[src/rtl/mem_store_monitor_pkg.sv]
// Shared types and trace-entry layout for the MIPS store monitor.
// Optional build macro: STORE_MON_TSTAMP_EN (adds a 32-bit cycle stamp to each entry).
package mips_mon_pkg;

  typedef enum logic [1:0] {
    ST_RUN     = 2'd0,
    ST_PASS    = 2'd1,
    ST_FAIL    = 2'd2,
    ST_TIMEOUT = 2'd3
  } mon_state_e;

  localparam int ADDR_W   = 32;
  localparam int DATA_W   = 32;
  localparam int TS_W     = 32;
  localparam int ADDR_LSB = 0;
  localparam int DATA_LSB = ADDR_LSB + ADDR_W;
  localparam int TS_LSB   = DATA_LSB + DATA_W;

`ifdef STORE_MON_TSTAMP_EN
  localparam int ENTRY_W = ADDR_W + DATA_W + TS_W;
`else
  localparam int ENTRY_W = ADDR_W + DATA_W;
`endif

endpackage

[src/rtl/mem_store_monitor_if.sv]
// Store bus from the CPU plus the trace drain port of the store monitor.
// Optional build macro: STORE_MON_TSTAMP_EN (adds rd_tstamp).
interface mem_store_monitor_if;
  logic        memwrite;
  logic [31:0] dataadr;
  logic [31:0] writedata;
  logic        rd_ready;
  logic        rd_valid;
  logic [31:0] rd_addr;
  logic [31:0] rd_data;
`ifdef STORE_MON_TSTAMP_EN
  logic [31:0] rd_tstamp;
`endif

  modport master (
    output memwrite, dataadr, writedata, rd_ready,
    input  rd_valid, rd_addr, rd_data
`ifdef STORE_MON_TSTAMP_EN
    , input rd_tstamp
`endif
  );

  modport slave (
    input  memwrite, dataadr, writedata, rd_ready,
    output rd_valid, rd_addr, rd_data
`ifdef STORE_MON_TSTAMP_EN
    , output rd_tstamp
`endif
  );
endinterface

[src/rtl/mem_store_monitor_fifo.sv]
// Show-ahead synchronous FIFO: head entry is visible on rdata whenever non-empty.
// A push into a full FIFO is accepted only when a pop happens at the same edge.
module sync_fifo #(
  parameter int WIDTH = 64,
  parameter int DEPTH = 16
) (
  input  logic                   clk,
  input  logic                   reset,
  input  logic                   push,
  input  logic                   pop,
  input  logic [WIDTH-1:0]       wdata,
  output logic [WIDTH-1:0]       rdata,
  output logic                   full,
  output logic                   empty,
  output logic [$clog2(DEPTH):0] count
);

  localparam int AW = $clog2(DEPTH);
  localparam logic [AW:0] FULL_CNT = (AW+1)'(DEPTH);

  logic [WIDTH-1:0] mem [DEPTH];
  logic [AW-1:0]    wr_ptr;
  logic [AW-1:0]    rd_ptr;
  logic [AW:0]      cnt;
  logic             do_push;
  logic             do_pop;

  assign empty   = (cnt == '0);
  assign full    = (cnt == FULL_CNT);
  assign do_pop  = pop & ~empty;
  assign do_push = push & (~full | do_pop);
  assign count   = cnt;
  assign rdata   = empty ? '0 : mem[rd_ptr];

  // Pointers wrap naturally because DEPTH is a power of two.
  always_ff @(posedge clk) begin
    if (reset) begin
      wr_ptr <= '0;
      rd_ptr <= '0;
      cnt    <= '0;
    end else begin
      if (do_push) wr_ptr <= wr_ptr + AW'(1);
      if (do_pop)  rd_ptr <= rd_ptr + AW'(1);
      unique case ({do_push, do_pop})
        2'b10:   cnt <= cnt + (AW+1)'(1);
        2'b01:   cnt <= cnt - (AW+1)'(1);
        default: cnt <= cnt;
      endcase
    end
  end

  // NOTE: storage array is deliberately not reset; validity is tracked by cnt,
  // and leaving it reset-free lets it map onto plain RAM.
  always_ff @(posedge clk) begin
    if (do_push) mem[wr_ptr] <= wdata;
  end

endmodule

[src/rtl/mem_store_monitor.sv]
// Store trace logger and pass/fail/timeout judge for the single-cycle MIPS data-memory bus.
// Optional build macro: STORE_MON_TSTAMP_EN (per-entry cycle stamp on rd_tstamp).
module mem_store_monitor
  import mips_mon_pkg::*;
#(
  parameter int          DEPTH          = 16,
  parameter logic [31:0] EXPECT_ADDR    = 32'h54,
  parameter logic [31:0] EXPECT_DATA    = 32'h7,
  parameter int          TIMEOUT_CYCLES = 1000
) (
  input  logic                   clk,
  input  logic                   reset,
  mem_store_monitor_if.slave     bus,
  output logic [$clog2(DEPTH):0] count,
  output logic                   overflow,
  output logic                   done,
  output logic                   pass,
  output logic                   fail,
  output logic                   timeout
);

  mon_state_e       state_q;
  mon_state_e       state_d;
  logic [31:0]      wd_q;
  logic [ENTRY_W-1:0] push_entry;
  logic [ENTRY_W-1:0] head_entry;
  logic             fifo_full;
  logic             fifo_empty;
  logic             addr_hit;
  logic             wd_expire;

`ifdef STORE_MON_TSTAMP_EN
  logic [31:0] cyc_q;

  always_ff @(posedge clk) begin
    if (reset) cyc_q <= '0;
    else       cyc_q <= cyc_q + 32'd1;
  end

  assign push_entry    = {cyc_q, bus.writedata, bus.dataadr};
  assign bus.rd_tstamp = head_entry[TS_LSB +: TS_W];
`else
  assign push_entry = {bus.writedata, bus.dataadr};
`endif

  sync_fifo #(
    .WIDTH (ENTRY_W),
    .DEPTH (DEPTH)
  ) u_fifo (
    .clk   (clk),
    .reset (reset),
    .push  (bus.memwrite),
    .pop   (bus.rd_ready),
    .wdata (push_entry),
    .rdata (head_entry),
    .full  (fifo_full),
    .empty (fifo_empty),
    .count (count)
  );

  assign bus.rd_valid = ~fifo_empty;
  assign bus.rd_addr  = head_entry[ADDR_LSB +: ADDR_W];
  assign bus.rd_data  = head_entry[DATA_LSB +: DATA_W];

  // A full FIFO only drops the store when the consumer is not freeing a slot this edge.
  always_ff @(posedge clk) begin
    if (reset)                                          overflow <= 1'b0;
    else if (bus.memwrite && fifo_full && !bus.rd_ready) overflow <= 1'b1;
  end

  assign addr_hit  = bus.memwrite && (bus.dataadr == EXPECT_ADDR);
  assign wd_expire = (TIMEOUT_CYCLES != 0) && (wd_q == 32'(TIMEOUT_CYCLES - 1));

  always_ff @(posedge clk) begin
    if (reset) begin
      state_q <= ST_RUN;
      wd_q    <= '0;
    end else begin
      state_q <= state_d;
      if (state_q == ST_RUN) wd_q <= wd_q + 32'd1;
    end
  end

  // NOTE: combinational next-state logic assigns a default first so no latch is inferred.
  always_comb begin
    state_d = state_q;
    if (state_q == ST_RUN) begin
      // A store to the watched address outranks watchdog expiry at the same edge.
      if (addr_hit)       state_d = (bus.writedata == EXPECT_DATA) ? ST_PASS : ST_FAIL;
      else if (wd_expire) state_d = ST_TIMEOUT;
    end
  end

  always_comb begin
    pass    = (state_q == ST_PASS);
    fail    = (state_q == ST_FAIL);
    timeout = (state_q == ST_TIMEOUT);
    done    = (state_q != ST_RUN);
  end

endmodule
[src/flat_wrapper.sv]
// flat-port wrapper written by rule: the top's interface ports become plain ports
module mem_store_monitor_flat import mips_mon_pkg::*;
#(
  parameter int          DEPTH          = 16,
  parameter logic [31:0] EXPECT_ADDR    = 32'h54,
  parameter logic [31:0] EXPECT_DATA    = 32'h7,
  parameter int          TIMEOUT_CYCLES = 1000
)
  (clk, reset, count, overflow, done, pass, fail, timeout, bus_memwrite, bus_dataadr, bus_writedata, bus_rd_ready, bus_rd_valid, bus_rd_addr, bus_rd_data);
  mem_store_monitor_if bus_i ();
  input  logic clk;
  input  logic reset;
  output logic [$clog2(DEPTH):0] count;
  output logic overflow;
  output logic done;
  output logic pass;
  output logic fail;
  output logic timeout;
  input wire logic [$bits(bus_i.memwrite)-1:0] bus_memwrite;
  input wire logic [$bits(bus_i.dataadr)-1:0] bus_dataadr;
  input wire logic [$bits(bus_i.writedata)-1:0] bus_writedata;
  input wire logic [$bits(bus_i.rd_ready)-1:0] bus_rd_ready;
  output wire logic [$bits(bus_i.rd_valid)-1:0] bus_rd_valid;
  output wire logic [$bits(bus_i.rd_addr)-1:0] bus_rd_addr;
  output wire logic [$bits(bus_i.rd_data)-1:0] bus_rd_data;
  assign bus_i.memwrite = bus_memwrite;
  assign bus_i.dataadr = bus_dataadr;
  assign bus_i.writedata = bus_writedata;
  assign bus_i.rd_ready = bus_rd_ready;
  assign bus_rd_valid = bus_i.rd_valid;
  assign bus_rd_addr = bus_i.rd_addr;
  assign bus_rd_data = bus_i.rd_data;
  mem_store_monitor #(.DEPTH(DEPTH), .EXPECT_ADDR(EXPECT_ADDR), .EXPECT_DATA(EXPECT_DATA), .TIMEOUT_CYCLES(TIMEOUT_CYCLES)) u_core (.clk(clk), .reset(reset), .bus(bus_i), .count(count), .overflow(overflow), .done(done), .pass(pass), .fail(fail), .timeout(timeout));
endmodule
[config.mk]
export PLATFORM = ihp-sg13g2
export DESIGN_NAME = mem_store_monitor_flat
export DESIGN_NICKNAME = d
export VERILOG_FILES = /design/src/rtl/mem_store_monitor_pkg.sv /design/src/rtl/mem_store_monitor_if.sv /design/src/rtl/mem_store_monitor_fifo.sv /design/src/rtl/mem_store_monitor.sv /design/src/flat_wrapper.sv
export SDC_FILE = /design/constraint.sdc
export NUM_CORES = 1
export LEC_CHECK = 0
export BUFFER_PORTS_ARGS = -buffer_cell sg13g2_buf_2
export CAP_MARGIN = 10
export CORE_MARGIN = 20
export CORE_UTILIZATION = 55
export DETAILED_ROUTE_END_ITERATION = 10
export PLACE_DENSITY = 0.78
export SETUP_SLACK_MARGIN = 0.15
export SLEW_MARGIN = 25
export SYNTH_ARGS = -nofsm -noshare
export SYNTH_HDL_FRONTEND = slang
export SYNTH_SLANG_ARGS = --single-unit
[constraint.sdc]
create_clock -name clk -period 1.43 [get_ports clk]
set_clock_uncertainty 0.05 [all_clocks]
set_input_delay 0.143 -clock clk [delete_from_list [all_inputs] [get_ports clk]]
set_output_delay 0.143 -clock clk [all_outputs]
set_load 0.02 [all_outputs]
[ihp-sg13g2_excerpts/config.mk]
# Some lines of ihp-sg13g2/config.mk
# A value set with ?= is a default, which the design's own settings replace.
export DONT_USE_CELLS += \
sg13g2_lgcp_1 \
sg13g2_sighold \
sg13g2_slgcp_1 \
sg13g2_dfrbp_2
export MIN_ROUTING_LAYER    ?= Metal2
export MAX_ROUTING_LAYER    ?= Metal5
[ihp-sg13g2_excerpts/tech.lef]
# Some lines of ihp-sg13g2/lef/sg13g2_tech.lef
LAYER Metal1
  TYPE ROUTING ;
  DIRECTION HORIZONTAL ;
  PITCH 0.42 ;
  WIDTH 0.16 ;
END Metal1
LAYER Metal2
  TYPE ROUTING ;
  DIRECTION VERTICAL ;
  PITCH 0.48 ;
  WIDTH 0.20 ;
END Metal2
LAYER Metal3
  TYPE ROUTING ;
  DIRECTION HORIZONTAL ;
  PITCH 0.42 ;
  WIDTH 0.20 ;
END Metal3
LAYER Metal4
  TYPE ROUTING ;
  DIRECTION VERTICAL ;
  PITCH 0.48 ;
  WIDTH 0.20 ;
END Metal4
LAYER Metal5
  TYPE ROUTING ;
  DIRECTION HORIZONTAL ;
  PITCH 0.42 ;
  WIDTH 0.20 ;
END Metal5
# Some lines of ihp-sg13g2/lef/sg13g2_stdcell.lef
SITE CoreSite
  CLASS CORE ;
  SIZE 0.48 BY 3.78 ;
END CoreSite
[ihp-sg13g2_excerpts/setRC.tcl]
# Some lines of ihp-sg13g2/setRC.tcl
# kohm/um and pF/um, for estimates until the routed wires are extracted.
set_layer_rc -layer Metal2 -resistance 2.53519E-03 -capacitance 1.69121E-04
set_layer_rc -layer Metal3 -resistance 1.54329E-03 -capacitance 1.82832E-04
set_layer_rc -layer Metal4 -resistance 6.31424E-04 -capacitance 1.66454E-04
set_layer_rc -layer Metal5 -resistance 6.84051E-04 -capacitance 8.57431E-05
set_wire_rc -signal -resistance 2.07259E-03 -capacitance 1.73072E-04
set_wire_rc -clock -resistance 2.48603E-03 -capacitance 1.44812E-04
[ihp-sg13g2_excerpts/cells.lib]
/* Parts of the Liberty data used for synthesis and timing (excerpt, values as in the source). It
   holds, for a selection of cell families, the type with the most instances after synthesis (run
   1). Some cells of the worst setup path after layout (run 1) are included. Some of that path's
   arcs have their delay table, with only the index points near the path's slews and loads. Other
   cells, attributes and tables are omitted. */
/* ihp-sg13g2/lib/sg13g2_stdcell_typ_1p20V_25C.lib */
library (sg13g2_stdcell_typ_1p20V_25C) {
  delay_model : table_lookup;
  capacitive_load_unit (1,pf);
  leakage_power_unit : "1pW";
  time_unit : "1ns";
  voltage_unit : "1V";
  nom_temperature : 25;
  nom_voltage : 1.2;
  operating_conditions (sg13g2_stdcell_typ_1p20V_25C) {
    process : 1;
    temperature : 25;
    voltage : 1.2;
  }
  lu_table_template (TIMING_DELAY_7x7ds1) {
    variable_1 : input_net_transition;
    variable_2 : total_output_net_capacitance;
  }
  cell (sg13g2_and2_2) {
    area : 10.8864;
    pin (X) {
      direction : "output";
      function : "(A*B)";
      timing () {
        related_pin : "B";
        timing_sense : positive_unate;
        timing_type : combinational;
        cell_fall (TIMING_DELAY_7x7ds1) {
          index_1 ("0.0186, 0.0966");
          index_2 ("0.001, 0.0468");
          values ( \
            "0.074497, 0.139171", \
            "0.114146, 0.179688" \
          );
        }
      }
    }
    pin (A) {
      direction : "input";
      capacitance : 0.00253864;
      rise_capacitance : 0.00254264;
      fall_capacitance : 0.00253463;
    }
    pin (B) {
      direction : "input";
      capacitance : 0.00255322;
      rise_capacitance : 0.00261141;
      fall_capacitance : 0.00249503;
    }
  }
  cell (sg13g2_buf_1) {
    area : 7.2576;
    cell_leakage_power : 110.317;
    pin (X) {
      direction : "output";
      function : "A";
    }
    pin (A) {
      direction : "input";
      capacitance : 0.00226339;
      rise_capacitance : 0.00229273;
      fall_capacitance : 0.00223405;
    }
  }
  cell (sg13g2_buf_16) {
    area : 45.36;
    pin (X) {
      direction : "output";
      function : "A";
      timing () {
        related_pin : "A";
        timing_sense : positive_unate;
        timing_type : combinational;
        cell_rise (TIMING_DELAY_7x7ds1) {
          index_1 ("0.0186, 0.0966, 0.174");
          index_2 ("0.001, 0.3744");
          values ( \
            "0.0559696, 0.129942", \
            "0.09361, 0.168776", \
            "0.118026, 0.195208" \
          );
        }
      }
    }
    pin (A) {
      direction : "input";
      capacitance : 0.0170499;
      rise_capacitance : 0.0173358;
      fall_capacitance : 0.016764;
    }
  }
  cell (sg13g2_buf_8) {
    area : 23.5872;
    pin (X) {
      direction : "output";
      function : "A";
      timing () {
        related_pin : "A";
        timing_sense : positive_unate;
        timing_type : combinational;
        cell_rise (TIMING_DELAY_7x7ds1) {
          index_1 ("0.0186, 0.0966");
          index_2 ("0.001, 0.1872");
          values ( \
            "0.0558704, 0.128711", \
            "0.0936785, 0.167695" \
          );
        }
        cell_fall (TIMING_DELAY_7x7ds1) {
          index_1 ("0.0186, 0.0966, 0.174");
          index_2 ("0.001, 0.1872");
          values ( \
            "0.0630408, 0.128584", \
            "0.100198, 0.166951", \
            "0.124937, 0.193854" \
          );
        }
      }
    }
    pin (A) {
      direction : "input";
      capacitance : 0.00856578;
      rise_capacitance : 0.00870885;
      fall_capacitance : 0.00842272;
    }
  }
  cell (sg13g2_dfrbpq_1) {
    area : 48.9888;
    cell_leakage_power : 510.516;
    pin (Q) {
      direction : "output";
      function : "IQ";
    }
    pin (CLK) {
      direction : "input";
      capacitance : 0.00276968;
      rise_capacitance : 0.00296935;
      fall_capacitance : 0.00253673;
    }
    pin (D) {
      direction : "input";
      capacitance : 0.00141962;
      rise_capacitance : 0.00140953;
      fall_capacitance : 0.00142972;
    }
    pin (RESET_B) {
      direction : "input";
      capacitance : 0.00508666;
      rise_capacitance : 0.00509659;
      fall_capacitance : 0.00507838;
    }
    ff (IQ,IQN) {
      clear : "RESET_B'";
      clocked_on : "CLK";
      next_state : "D";
    }
  }
  cell (sg13g2_dfrbpq_2) {
    area : 50.8032;
    pin (Q) {
      direction : "output";
      function : "IQ";
      timing () {
        related_pin : "CLK";
        timing_sense : non_unate;
        timing_type : rising_edge;
        cell_rise (TIMING_DELAY_7x7ds1) {
          index_1 ("0.0186, 0.0966, 0.174");
          index_2 ("0.0468, 0.078");
          values ( \
            "0.239245, 0.282804", \
            "0.276785, 0.320311", \
            "0.302456, 0.345941" \
          );
        }
      }
    }
    pin (CLK) {
      direction : "input";
      capacitance : 0.00277906;
      rise_capacitance : 0.00297907;
      fall_capacitance : 0.00254571;
    }
    pin (D) {
      direction : "input";
      capacitance : 0.00142328;
      rise_capacitance : 0.00141333;
      fall_capacitance : 0.00143324;
    }
    pin (RESET_B) {
      direction : "input";
      capacitance : 0.00513072;
      rise_capacitance : 0.00514108;
      fall_capacitance : 0.00512209;
    }
    ff (IQ,IQN) {
      clear : "RESET_B'";
      clocked_on : "CLK";
      next_state : "D";
    }
  }
  cell (sg13g2_mux2_1) {
    area : 18.144;
    cell_leakage_power : 246.339;
    pin (X) {
      direction : "output";
      function : "(!S*A0)+(S*A1)";
    }
    pin (A0) {
      direction : "input";
      capacitance : 0.00278055;
      rise_capacitance : 0.00282301;
      fall_capacitance : 0.00273808;
    }
    pin (A1) {
      direction : "input";
      capacitance : 0.00288461;
      rise_capacitance : 0.0029269;
      fall_capacitance : 0.00284232;
    }
    pin (S) {
      direction : "input";
      capacitance : 0.00505031;
      rise_capacitance : 0.00509659;
      fall_capacitance : 0.00500403;
    }
  }
  cell (sg13g2_mux4_1) {
    area : 38.1024;
    pin (X) {
      direction : "output";
      function : "(A0*(!S0*!S1))+(A1*(S0*!S1))+(A2*(!S0*S1))+(A3*(S0*S1))";
      timing () {
        related_pin : "A2";
        timing_sense : positive_unate;
        timing_type : combinational;
        cell_fall (TIMING_DELAY_7x7ds1) {
          index_1 ("0.0186, 0.0966");
          index_2 ("0.001, 0.0234");
          values ( \
            "0.169884, 0.250933", \
            "0.201829, 0.282889" \
          );
        }
      }
    }
    pin (A0) {
      direction : "input";
      capacitance : 0.0027824;
      rise_capacitance : 0.00282588;
      fall_capacitance : 0.00273892;
    }
    pin (A1) {
      direction : "input";
      capacitance : 0.00275974;
      rise_capacitance : 0.00280055;
      fall_capacitance : 0.00271894;
    }
    pin (A2) {
      direction : "input";
      capacitance : 0.00278105;
      rise_capacitance : 0.0028228;
      fall_capacitance : 0.0027393;
    }
    pin (A3) {
      direction : "input";
      capacitance : 0.00284281;
      rise_capacitance : 0.00288339;
      fall_capacitance : 0.00280222;
    }
    pin (S0) {
      direction : "input";
      capacitance : 0.00824878;
      rise_capacitance : 0.00983066;
      fall_capacitance : 0.0066669;
    }
    pin (S1) {
      direction : "input";
      capacitance : 0.00501805;
      rise_capacitance : 0.0050733;
      fall_capacitance : 0.0049628;
    }
  }
}
# The excerpt's cells in the synthesized netlist (run 1)
synth_cell_usage:
  columns: ["lib_cell", "n", "total_area_um2"]
  rows:
  - ["dfrbpq_1", 1076, 52711.9]
  - ["mux2_1", 1029, 18670.2]
  - ["mux4_1", 320, 12192.8]
  - ["buf_1", 205, 1487.8]
  - ["buf_8", 57, 1344.5]
  - ["buf_16", 46, 2086.6]
  - ["types not in the excerpt (33)", 415, 4203.9]
  - ["total", 3148, 92697.6]

# Worst setup path after layout (run 1), arc by arc
# With extracted wires. A load is pins plus wire; the timer also models wire resistance, so a delay can differ from the table's value at that load.
layout_path_start:
  path_kind: "register -> output"
  launch_clk_at_ns: 0.4015
layout_arcs:
  columns: ["lib_cell", "pins", "edges", "wire_delay_in_ns", "input_transition_ns", "output_load_pF", "arc_delay_ns"]
  rows:
  - ["dfrbpq_2", "CLK -> Q", "rise -> rise", 0.0000, 0.0255, 0.0589, 0.2589]
  - ["buf_16", "A -> X", "rise -> rise", 0.0007, 0.1261, 0.1475, 0.1281]
  - ["buf_8", "A -> X", "rise -> rise", 0.0051, 0.0540, 0.0142, 0.0782]
  - ["buf_8", "A -> X", "rise -> rise", 0.0002, 0.0222, 0.0210, 0.0654]
  - ["buf_16", "A -> X", "rise -> rise", 0.0003, 0.0237, 0.0507, 0.0681]
  - ["mux4_1", "S0 -> X", "rise -> fall", 0.0000, 0.0261, 0.0162, 0.2535]
  - ["mux4_1", "A2 -> X", "fall -> fall", 0.0004, 0.0800, 0.0111, 0.2315]
  - ["and2_2", "B -> X", "fall -> fall", 0.0002, 0.0621, 0.0394, 0.1500]
  - ["buf_8", "A -> X", "fall -> fall", 0.0021, 0.0759, 0.0251, 0.0988]
layout_path_end:
  t_arrival_ns: 1.7434
  t_required_ns: 1.2370
  path_slack_ns: -0.5064

==> results.py, run 1 <==
metrics = {
    "power_and_ir_drop": {
        "peakVddDrop_mv": 21.5,
        "p_leak_uw": 4.06,
        "power.total_uw": 88100,
        "power.density_mw_per_mm2": 717,
    },
    "setup_path": {
        "crit_required_ns": 1.24,
        "crit_type": "reg2out",
        "endpoint_kind": "output port",
        "crit_top_cell": "buf_8",
        "critical_path.max_stage_delay_ns": 0.26,
        "cp_cell_sequence": "buf_16 -> buf_8 -> buf_8 -> buf_16 -> mux4_1 -> mux4_1 -> and2_2 -> buf_8",
        "crit_slowest_cell": "dfrbpq_2",
        "crit_arrival_ns": 1.74,
        "path_max_fanout": 8,
        "start_kind": "flip-flop",
        "critPathTopFamily": "multiplexers",
        "crit_buf_inv": 5,
    },
    "global_route": {
        "grt_pass1_vias": 32900,
        "track_usage_pct": 11.6,
        "busiest_layer": "Metal2",
        "antenna_found_initial": 2,
        "grt_max_degree": 17,
        "grt_pass1_wl_um": 272000,
        "use_metal2_pct": 30.2,
        "grt_overflow": 0,
        "use_metal4_pct": 0.443,
        "use_metal3_pct": 17.1,
    },
    "clock_tree": {
        "cts-root-buf": "buf_16",
        "tritoncts": "done",
        "cts.sinks": 1076,
        "insertion_delay_ns": 0.41,
        "htreeDepth": 5,
        "numCtsBuffers": 184,
        "clk_path_buf_depth": 4,
        "clkTransAtPathRegs_ns": 0.03,
    },
    "detailed_routing": {
        "metal4_length_um": 10600,
        "wirelength_um": 204000,
        "dr_wl_metal3_um": 78700,
        "vias_per_cell": 6.51,
        "drt-pass1-iter-count": 7,
        "wire_per_inst_um": 41.4,
        "drc_errors": 0,
        "num_vias": 32100,
        "ant_nets": 0,
        "drt-initial-drc-count": 2081,
        "wl_metal2_um": 114000,
    },
    "synthesis": {
        "yosysMostFrequentCell": "dfrbpq_1",
        "synth_area_leaders": "dfrbpq_1, mux2_1, mux4_1",
        "syn_inst": 3148,
        "yosysUniqueCellTypes": 39,
        "netlist.area_leader.share_pct": 56.9,
        "synth_top_area_cell": "dfrbpq_1",
        "ys_warn_count": 1,
        "yosys-top-cells-count": "dfrbpq_1, mux2_1, mux4_1",
        "ys_seq_area_share_pct": 56.9,
        "syn_area_per_cell_um2": 29.4,
        "syn-cell-area_mm2": 0.0927,
        "synth-seq-cells": 1076,
        "ys.flop_type": "dfrbpq_1",
    },
    "layout": {
        "multi_input_area_mm2": 0.0342,
        "final_area_mm2": 0.123,
        "finish.net_count": 4987,
        "fill_cells": 5482,
        "num_antenna_cells": 0,
        "finalNonFillerCells": 4925,
        "ff_latch_area_mm2": 0.0527,
        "area_growth_pct": 32.6,
        "drive_above_1_share_pct": 16.8,
    },
    "run_status": {
        "outcome": "complete, but fails checks",
        "violations": "max-fanout violations, negative setup slack",
    },
    "floorplanning": {
        "die_y_um": 451,
        "core-area_mm2": 0.166,
        "pin_count": 143,
        "taps": 0,
        "initial_core_util_pct": 55.9,
        "die-area_mm2": 0.203,
        "placementRows": 107,
        "die_x_um": 451,
    },
    "sta": {
        "finalSetupViolCount": 998,
        "rsz0062_at_grt": "yes",
        "finalHoldViolations": 0,
        "final.setup.worst_slack_ns": -0.506,
        "maxSlewHeadroom_pct": 83.9,
        "tns_ns": -89.92,
        "worstMarginPinSlew_ns": 0.403,
        "fin_crit_sh_pct": 135,
        "finalMaxSlewViolations": 0,
        "fmaxAchievable_mhz": 516,
        "drv_fanout": 1,
        "fin_crit_ns": 1.94,
    },
    "run": {
        "cap_viol_max_count": 0,
    },
    "placement": {
        "place_inst": 4522,
        "port-buffer-count": 142,
        "gp_congestion": 0.480,
        "dp_hpwl_um": 124000,
        "place_ws_ns": -0.100,
        "dpl_cell_area_mm2": 0.104,
    },
    "worst_hold_path": {
        "holdCritPathClass": "in2reg",
    },
}
-- repair_timing --
item,in CTS,in global routing
resized for setup,377,185
setup buffers,91,61
setup endpoints to repair,1093,1127
pin swaps,24,22
endpoints found under the hold margin,259,0
hold buffers,59,0
-- placed cells by master (no fill, tap or decap), drive strengths merged, types with 6 or more instances in the layout --
cell	Yosys	layout
nor2b	12	12
xor2	14	14
mux4	320	320
mux2	1029	1029
dlygate4sd3	0	59
nand4	17	17
a21oi	9	9
and2	74	74
buf	391	1033
xnor2	20	20
inv	15	16
nor3	10	10
dfrbpq	1076	1076
nand2	18	18
nor2	51	51
o21ai	10	10
and4	6	6
nor4	32	32
nand3	17	17
tiehi	1	1076
-- where the power goes --
group / switching [uW] / total, uW / internal [uW]
Clock: 9760 / 29200 / 19400
Combinational: 5470 / 12900 / 7480
Sequential: 1230 / 46000 / 44700
Total: 16500 / 88100 / 71600
-- sequential cells by signal, indices dropped and copies added, names as in the netlist, named ones only --
name and count:
u_core.overflow 1, u_core.state_q 2, u_core.u_fifo.count 5, u_core.u_fifo.mem 1024, u_core.u_fifo.rd_ptr 4, u_core.u_fifo.wr_ptr 4
u_core.wd_q 32
-- kinds of logic after synthesis --
family                 count (synthesis)  share of synthesized area, %
AO/OA/AOI/OAI                         25                         0.272
XOR/XNOR                              34                         0.532
buffers and inverters                406                          6.36
flip-flops                          1076                          56.9
multiplexers                        1349                          33.3
other                                  1                       0.00783
AND/OR/NAND/NOR                      257                          2.67
-- path summary, 6_finish.rpt --
kind,start,end,slack [ns],cells after the start
worst max-delay path,flip-flop,bus_rd_data[31],-0.51,8
worst min-delay path,bus_dataadr[10],u_core.u_fifo.mem[1][10]$_DFFE_PP_,0.09,3
worst max register to register,u_core.u_fifo.count[3]$_SDFFE_PP0P_,u_core.u_fifo.mem[8][35]$_DFFE_PP_,-0.19,10
worst min register to register,u_core.overflow$_SDFFE_PP0P_,u_core.overflow$_SDFFE_PP0P_,0.25,2
-- tightest hold or removal path, stage by stage --
cell    delay, ns
buf_2        0.08
buf_1        0.15
mux2_1       0.14
-- stage by stage --
| step | utilization (%) | hold WS, ns |
|---|---|---|
| final | 74.1 | 0.0881 |
| after floorplan | - | 0.248 |
| after detailed placement | 62.6 | 0.239 |
| after global placement | 62.6 | 0.230 |
| after global routing | 74.1 | 0.0282 |
| after CTS | 72.3 | 0.00962 |
-- layout make-up --
cell class              instances  area share, %
flip-flops and latches       1076           42.9
clock inverters                 1        0.00886
multi-input cells            1665           27.8
tie cells                    1076           6.35
repair buffers                901           15.8
clock buffers                 191           7.05
inverters                      15         0.0664
-- routing by layer --
metal / share of wire [%] / up-vias
Metal1: - / 15300
Metal2: 56 / 15600
Metal3: 39 / 1086
Metal4: 5.2 / 12
Metal5: 0.031 / -
Power figures use the tool's default switching activity.
==> run 2: changes to the inputs <==
--- a/config.mk
+++ b/config.mk
@@ -12,7 +12,9 @@
 export DETAILED_ROUTE_END_ITERATION = 10
 export PLACE_DENSITY = 0.78
 export SETUP_SLACK_MARGIN = 0.15
+export SKIP_LAST_GASP = 1
 export SLEW_MARGIN = 25
 export SYNTH_ARGS = -nofsm -noshare
 export SYNTH_HDL_FRONTEND = slang
+export SYNTH_HIERARCHICAL = 1
 export SYNTH_SLANG_ARGS = --single-unit
==> constraint.sdc (replaced) <==
create_clock -name clk -period 1.43 [get_ports clk]
set_clock_uncertainty 0.05 [all_clocks]
set_input_delay 0.143 -clock clk [delete_from_list [all_inputs] [get_ports clk]]
set_output_delay 0.143 -clock clk [all_outputs]
set_load 0.005 [all_outputs]
==> results.py, run 2 <==
metrics = {
    "layout": {
        "most-common-layout-cells": "mux2_1, tiehi, dfrbpq_1",
        "num_antenna_cells": 0,
        "area_growth_pct": 29.9,
        "finish.net_count": 5225,
        "drive_above_1_share_pct": 16.9,
        "fill_cells": 5952,
        "final_common_cell": "mux2_1",
        "final_area_mm2": 0.120,
        "largest_reg_flops": 1024,
        "largest-register": "u_core/u_fifo/mem",
    },
    "floorplanning": {
        "die_y_um": 450,
        "core-area_mm2": 0.166,
        "die_x_um": 450,
        "placementRows": 107,
        "pin_count": 143,
        "taps": 0,
        "die-area_mm2": 0.202,
        "initial_core_util_pct": 55.8,
    },
    "detailed_routing": {
        "top_layer_used": "Metal4",
        "wl_metal2_um": 98900,
        "drt-initial-drc-count": 1513,
        "metal4_length_um": 4330,
        "wirelength_um": 178000,
        "drc_errors": 0,
        "vias_per_cell": 5.98,
        "num_vias": 30900,
        "wire_per_inst_um": 34.5,
        "drt-pass1-iter-count": 5,
        "ant_nets": 0,
        "dr_wl_metal3_um": 74700,
    },
    "global_route": {
        "grt_max_degree": 17,
        "grt_overflow": 0,
        "grt_pass1_vias": 33400,
        "grt_pass1_wl_um": 260000,
        "antenna_found_initial": 0,
        "track_usage_pct": 10.9,
    },
    "setup_path": {
        "path_max_fanout": 6,
        "crit_type": "reg2out",
        "crit_arrival_ns": 1.79,
        "endpoint_kind": "output port",
        "critical_path.max_stage_delay_ns": 0.24,
        "cp_cell_sequence": "buf_16 -> buf_1 -> buf_8 -> buf_8 -> buf_8 -> buf_8 -> mux4_1 -> mux2_1 -> nand2_1 -> o21ai_1 -> buf_2",
        "reg2regPathDepth": 12,
        "worst-r2r-setup-slack_ns": -0.28,
        "r2r-start": "u_core/u_fifo/count[3]$_SDFFE_PP0P_",
        "crit_required_ns": 1.24,
        "worstReg2RegEnd": "u_core/u_fifo/mem[6][3]$_DFFE_PP_",
        "crit_slowest_cell": "mux4_1",
        "start_kind": "flip-flop",
        "crit_top_cell": "buf_8",
    },
    "power_and_ir_drop": {
        "comb_power_share_pct": 14.1,
        "p_int_uw": 71400,
        "power.total_uw": 87000,
        "p_leak_uw": 4.05,
        "clkPwrFrac_pct": 33.1,
        "peakVddDrop_mv": 12.9,
        "swShare_pct": 17.9,
        "power.density_mw_per_mm2": 725,
        "pwr-share-seq_pct": 52.7,
        "p_sw_uw": 15600,
    },
    "placement": {
        "dpl_cell_area_mm2": 0.106,
        "dp_hpwl_um": 123000,
        "gp_congestion": 0.484,
        "port-buffer-count": 142,
        "place_ws_ns": -0.176,
    },
    "sta": {
        "fmaxAchievable_mhz": 505,
        "holdWs_ns": 0.0708,
        "maxSlewHeadroom_pct": 86.3,
        "fin_crit_sh_pct": 139,
        "finalSetupViolCount": 1066,
        "drv_fanout": 1,
        "finalHoldViolations": 0,
        "tns_ns": -173.14,
        "worstMarginPinSlew_ns": 0.343,
        "final.setup.worst_slack_ns": -0.552,
        "rsz0062_at_grt": "yes",
        "fin_crit_ns": 1.98,
        "finalMaxSlewViolations": 0,
    },
    "synthesis": {
        "yosysMostFrequentCell": "mux2_1",
        "yosysUniqueCellTypes": 37,
        "synth_top_area_cell": "dfrbpq_1",
        "syn-cell-area_mm2": 0.0924,
        "synth_area_leaders": "dfrbpq_1, mux2_1, mux4_1",
        "syn_area_per_cell_um2": 27.7,
        "yosys-top-cells-count": "mux2_1, dfrbpq_1, mux4_1",
        "ys.flop_type": "dfrbpq_1",
        "synth-seq-cells": 1076,
        "syn_inst": 3332,
        "ys_warn_count": 5,
        "netlist.area_leader.share_pct": 57.0,
        "ys_seq_area_share_pct": 57.0,
    },
    "run_status": {
        "violations": "max-fanout violations, negative setup slack",
        "outcome": "complete, but fails checks",
    },
    "clock_tree": {
        "numCtsBuffers": 184,
        "tritoncts": "done",
        "clk_path_buf_depth": 4,
        "htreeDepth": 5,
        "cts.sinks": 1076,
        "insertion_delay_ns": 0.41,
        "cts-root-buf": "buf_16",
        "clkTransAtPathRegs_ns": 0.03,
    },
    "worst_hold_path": {
        "holdCritPathClass": "in2reg",
        "min_from": "bus_writedata[21]",
        "whs_endpoint": "u_core/u_fifo/mem[11][53]$_DFFE_PP_",
        "hold_depth": 3,
    },
    "run": {
        "cap_viol_max_count": 0,
    },
}
## run 2: cell count changes after synthesis, sizes merged, moves of 7 or more
cell and change:
nor2b +64, nand2 +71, a21oi +71, buf -20
nor2 +10, mux2 +63, o21ai +59, mux4 -64
a221oi +7, and2 -70
## run 2: kinds of logic after synthesis
kind of cell	count (synthesis)	synth area share (%)
multiplexers	1348	32.0
AND/OR/NAND/NOR	327	3.21
other	2	0.0157
buffers and inverters	390	5.67
XOR/XNOR	30	0.471
flip-flops	1076	57.0
AO/OA/AOI/OAI	159	1.62
## run 2: worst max-delay path by stage
stage                                               end  slack (ns)                           startpoint
floorplan           u_core/u_fifo/mem[12][13]$_DFFE_PP_        0.01  u_core/u_fifo/count[1]$_SDFFE_PP0P_
global placement    u_core/u_fifo/mem[12][35]$_DFFE_PP_       -0.18  u_core/u_fifo/count[3]$_SDFFE_PP0P_
detailed placement  u_core/u_fifo/mem[12][36]$_DFFE_PP_       -0.18  u_core/u_fifo/count[3]$_SDFFE_PP0P_
CTS                                     bus_rd_addr[13]       -0.54                            flip-flop
global route                            bus_rd_data[29]       -0.67                            flip-flop
finish                                  bus_rd_data[29]       -0.55                            flip-flop
## run 2: cell type report
cell class	instances	area (um^2)	share of cell area [%]
clock inverter	1	10.9	0.00907
tie	1076	7810	6.50
inverter	19	111	0.0922
multi-input combinational	1864	34800	29.0
clock buffer	191	8660	7.22
sequential	1076	52700	43.9
timing repair buffer	936	15900	13.3
## run 2: timing repair
action,CTS,global route
gates resized for setup,248,115
endpoints found under the setup margin,1091,1134
pin swaps,29,38
hold buffers,59,0
endpoints found under the hold margin,332,0
setup buffers,76,37
## run 2: worst max-delay path: cells and delay by family, from the launching register on
family                 cells  cell delay, ns
AOI/OAI and AO/OA          1            0.06
buffers and inverters      7            0.58
DFF                        1            0.23
muxes                      2            0.41
and+or+nand+nor            1            0.07
## run 2: through the flow
stage	util, %	instances
2_1_floorplan	-	4406
5_1_grt	72.5	5163
6_report	72.5	5163
3_5_place_dp	63.8	4799
4_1_cts	71.7	5126
3_3_place_gp	63.8	4799
## run 2: power groups by stage
stage	sequential [uW]	combinational (uW)	clock, uW
detailed placement	46200	10600	0
floorplan	45700	7100	0
global route	46100	13200	30000
finish	45900	12300	28900
CTS	45900	11900	28900
global placement	46100	10500	0
## run 2: metal layers
metal	vias to the layer above	GRT usage, %
Metal1	15900	-
Metal2	14500	27.3
Metal3	522	17.0
Metal4	0	0.203
Metal5	-	0
==> run 3: changes to the inputs <==
--- a/config.mk
+++ b/config.mk
@@ -7,7 +7,7 @@
 export LEC_CHECK = 0
 export BUFFER_PORTS_ARGS = -buffer_cell sg13g2_buf_2
 export CAP_MARGIN = 10
-export CORE_MARGIN = 20
+export CORE_MARGIN = 24
 export CORE_UTILIZATION = 55
 export DETAILED_ROUTE_END_ITERATION = 10
 export PLACE_DENSITY = 0.78
==> results.py, run 3 (synthesized netlist as in run 2, its figures left out) <==
metrics = {
    "placement": {
        "dpl_cell_area_mm2": 0.104,
        "gp_congestion": 0.488,
        "port-buffer-count": 142,
        "dp_hpwl_um": 125000,
    },
    "global_route": {
        "track_usage_pct": 11.3,
        "grt_overflow": 0,
        "grt_pass1_wl_um": 275000,
        "grt_max_degree": 17,
        "antenna_found_initial": 0,
        "grt_pass1_vias": 33800,
    },
    "layout": {
        "area_growth_pct": 35.3,
        "finish.net_count": 5307,
        "most-common-layout-cells": "mux2_1, tiehi, dfrbpq_1",
        "final_area_mm2": 0.125,
        "num_antenna_cells": 0,
        "largest-register": "u_core/u_fifo/mem",
        "final_common_cell": "mux2_1",
        "drive_above_1_share_pct": 18.9,
        "largest_reg_flops": 1024,
    },
    "setup_path": {
        "endpoint_kind": "output port",
        "crit_required_ns": 1.24,
        "start_kind": "flip-flop",
        "crit_type": "reg2out",
        "reg2regPathDepth": 13,
        "path_max_fanout": 6,
        "crit_arrival_ns": 1.76,
    },
    "clock_tree": {
        "insertion_delay_ns": 0.43,
        "cts-root-buf": "buf_16",
        "clk_path_buf_depth": 4,
        "cts.sinks": 1076,
        "clkTransAtPathRegs_ns": 0.03,
        "htreeDepth": 5,
        "numCtsBuffers": 184,
        "tritoncts": "done",
    },
    "detailed_routing": {
        "drt-initial-drc-count": 2521,
        "drc_errors": 0,
        "vias_per_cell": 6.41,
        "wirelength_um": 212000,
        "num_vias": 33600,
        "drt-pass1-iter-count": 5,
        "wire_per_inst_um": 40.3,
        "ant_nets": 0,
    },
    "sta": {
        "rsz0062_at_grt": "yes",
        "final.setup.worst_slack_ns": -0.524,
        "maxSlewHeadroom_pct": 83.8,
        "finalHoldViolations": 0,
        "finalSetupViolCount": 1093,
        "finalMaxSlewViolations": 0,
        "worstMarginPinSlew_ns": 0.406,
        "fmaxAchievable_mhz": 512,
        "fin_crit_sh_pct": 137,
        "fin_crit_ns": 1.95,
        "holdWs_ns": 0.0881,
        "drv_fanout": 1,
    },
    "power_and_ir_drop": {
        "power.density_mw_per_mm2": 712,
        "p_leak_uw": 3.94,
        "peakVddDrop_mv": 19.5,
    },
    "floorplanning": {
        "die_x_um": 458,
        "taps": 0,
        "placementRows": 107,
        "initial_core_util_pct": 55.7,
        "die_y_um": 458,
        "core-area_mm2": 0.166,
        "die-area_mm2": 0.210,
        "pin_count": 143,
    },
    "run": {
        "cap_viol_max_count": 0,
    },
    "run_status": {
        "outcome": "complete, but fails checks",
        "violations": "max-fanout violations, negative setup slack",
    },
    "worst_hold_path": {
        "hold_depth": 3,
        "holdCritPathClass": "in2reg",
    },
}
run 3: cell types whose count changed in the layout (fill, tap and decap cells not counted), sizes merged:
| cell | previous run | this run |
|---|---|---|
| buf | 1068 | 1142 |
| dlygate4sd3 | 59 | 67 |
run 3: final timing paths:
check                                 startpoint                                   to  slack, ns
max          u_core/u_fifo/count[1]$_SDFFE_PP0P_                       bus_rd_addr[1]      -0.52
min                            bus_writedata[31]   u_core/u_fifo/mem[2][63]$_DFFE_PP_       0.09
max reg2reg  u_core/u_fifo/count[1]$_SDFFE_PP0P_   u_core/u_fifo/mem[0][15]$_DFFE_PP_      -0.39
min reg2reg  u_core/u_fifo/mem[15][20]$_DFFE_PP_  u_core/u_fifo/mem[15][20]$_DFFE_PP_       0.26
run 3: where the power goes:
group,total (uW),internal [uW],switching [uW]
logic,13700,7940,5770
clock network,29300,19400,9810
registers,46000,44800,1240
run 3: repair_timing:
| action | CTS | global route |
|---|---|---|
| pin swaps | 27 | 46 |
| gates resized for setup | 518 | 278 |
| setup endpoints to repair | 1107 | 1129 |
| hold endpoints to repair | 290 | 1 |
| setup buffers | 114 | 82 |
| hold buffers | 66 | 1 |
run 3: metal layers:
metal,track usage (%),share of wire [%],wire length (um),vias to the layer above
Metal4,0.413,5.0,10700,11
Metal1,-,-,-,16100
Metal3,17.2,40,84000,1123
Metal5,0.0161,0.041,87,-
Metal2,28.9,55,117000,16400
run 3: critical path, stage by stage (launching register included):
cell and delay, ns:
dfrbpq_2 0.19, nor4_2 0.21, buf_2 0.16, nand2_2 0.10
inv_2 0.05, nor2_2 0.06, buf_2 0.09, buf_8 0.09
nand2_2 0.04, o21ai_1 0.14, buf_2 0.13, buf_2 0.08
run 3: cell type report:
type | count | area [um^2]
fill | 5334 | 40700
clock buffer | 191 | 8660
timing repair buffer | 1018 | 20800
sequential | 1076 | 52700
multi-input combinational | 1864 | 34900
tie | 1076 | 7810
clock inverter | 1 | 10.9
inverter | 19 | 111
run 3: per-stage QoR:
| stage | TNS, ns | power [uW] | util (%) | instances | setup WS (ns) |
|---|---|---|---|---|---|
| 2_1_floorplan | 0 | 52800 | - | 4406 | 0.0107 |
| 3_3_place_gp | -17.13 | 56300 | 62.9 | 4787 | -0.670 |
| 3_5_place_dp | -29.05 | 56500 | 62.9 | 4790 | -0.595 |
| 4_1_cts | -56.04 | 87100 | 73.0 | 5162 | -0.490 |
| 5_1_grt | -390.35 | 91100 | 75.4 | 5245 | -0.723 |
| 6_report | -292.49 | 89000 | 75.4 | 5245 | -0.524 |
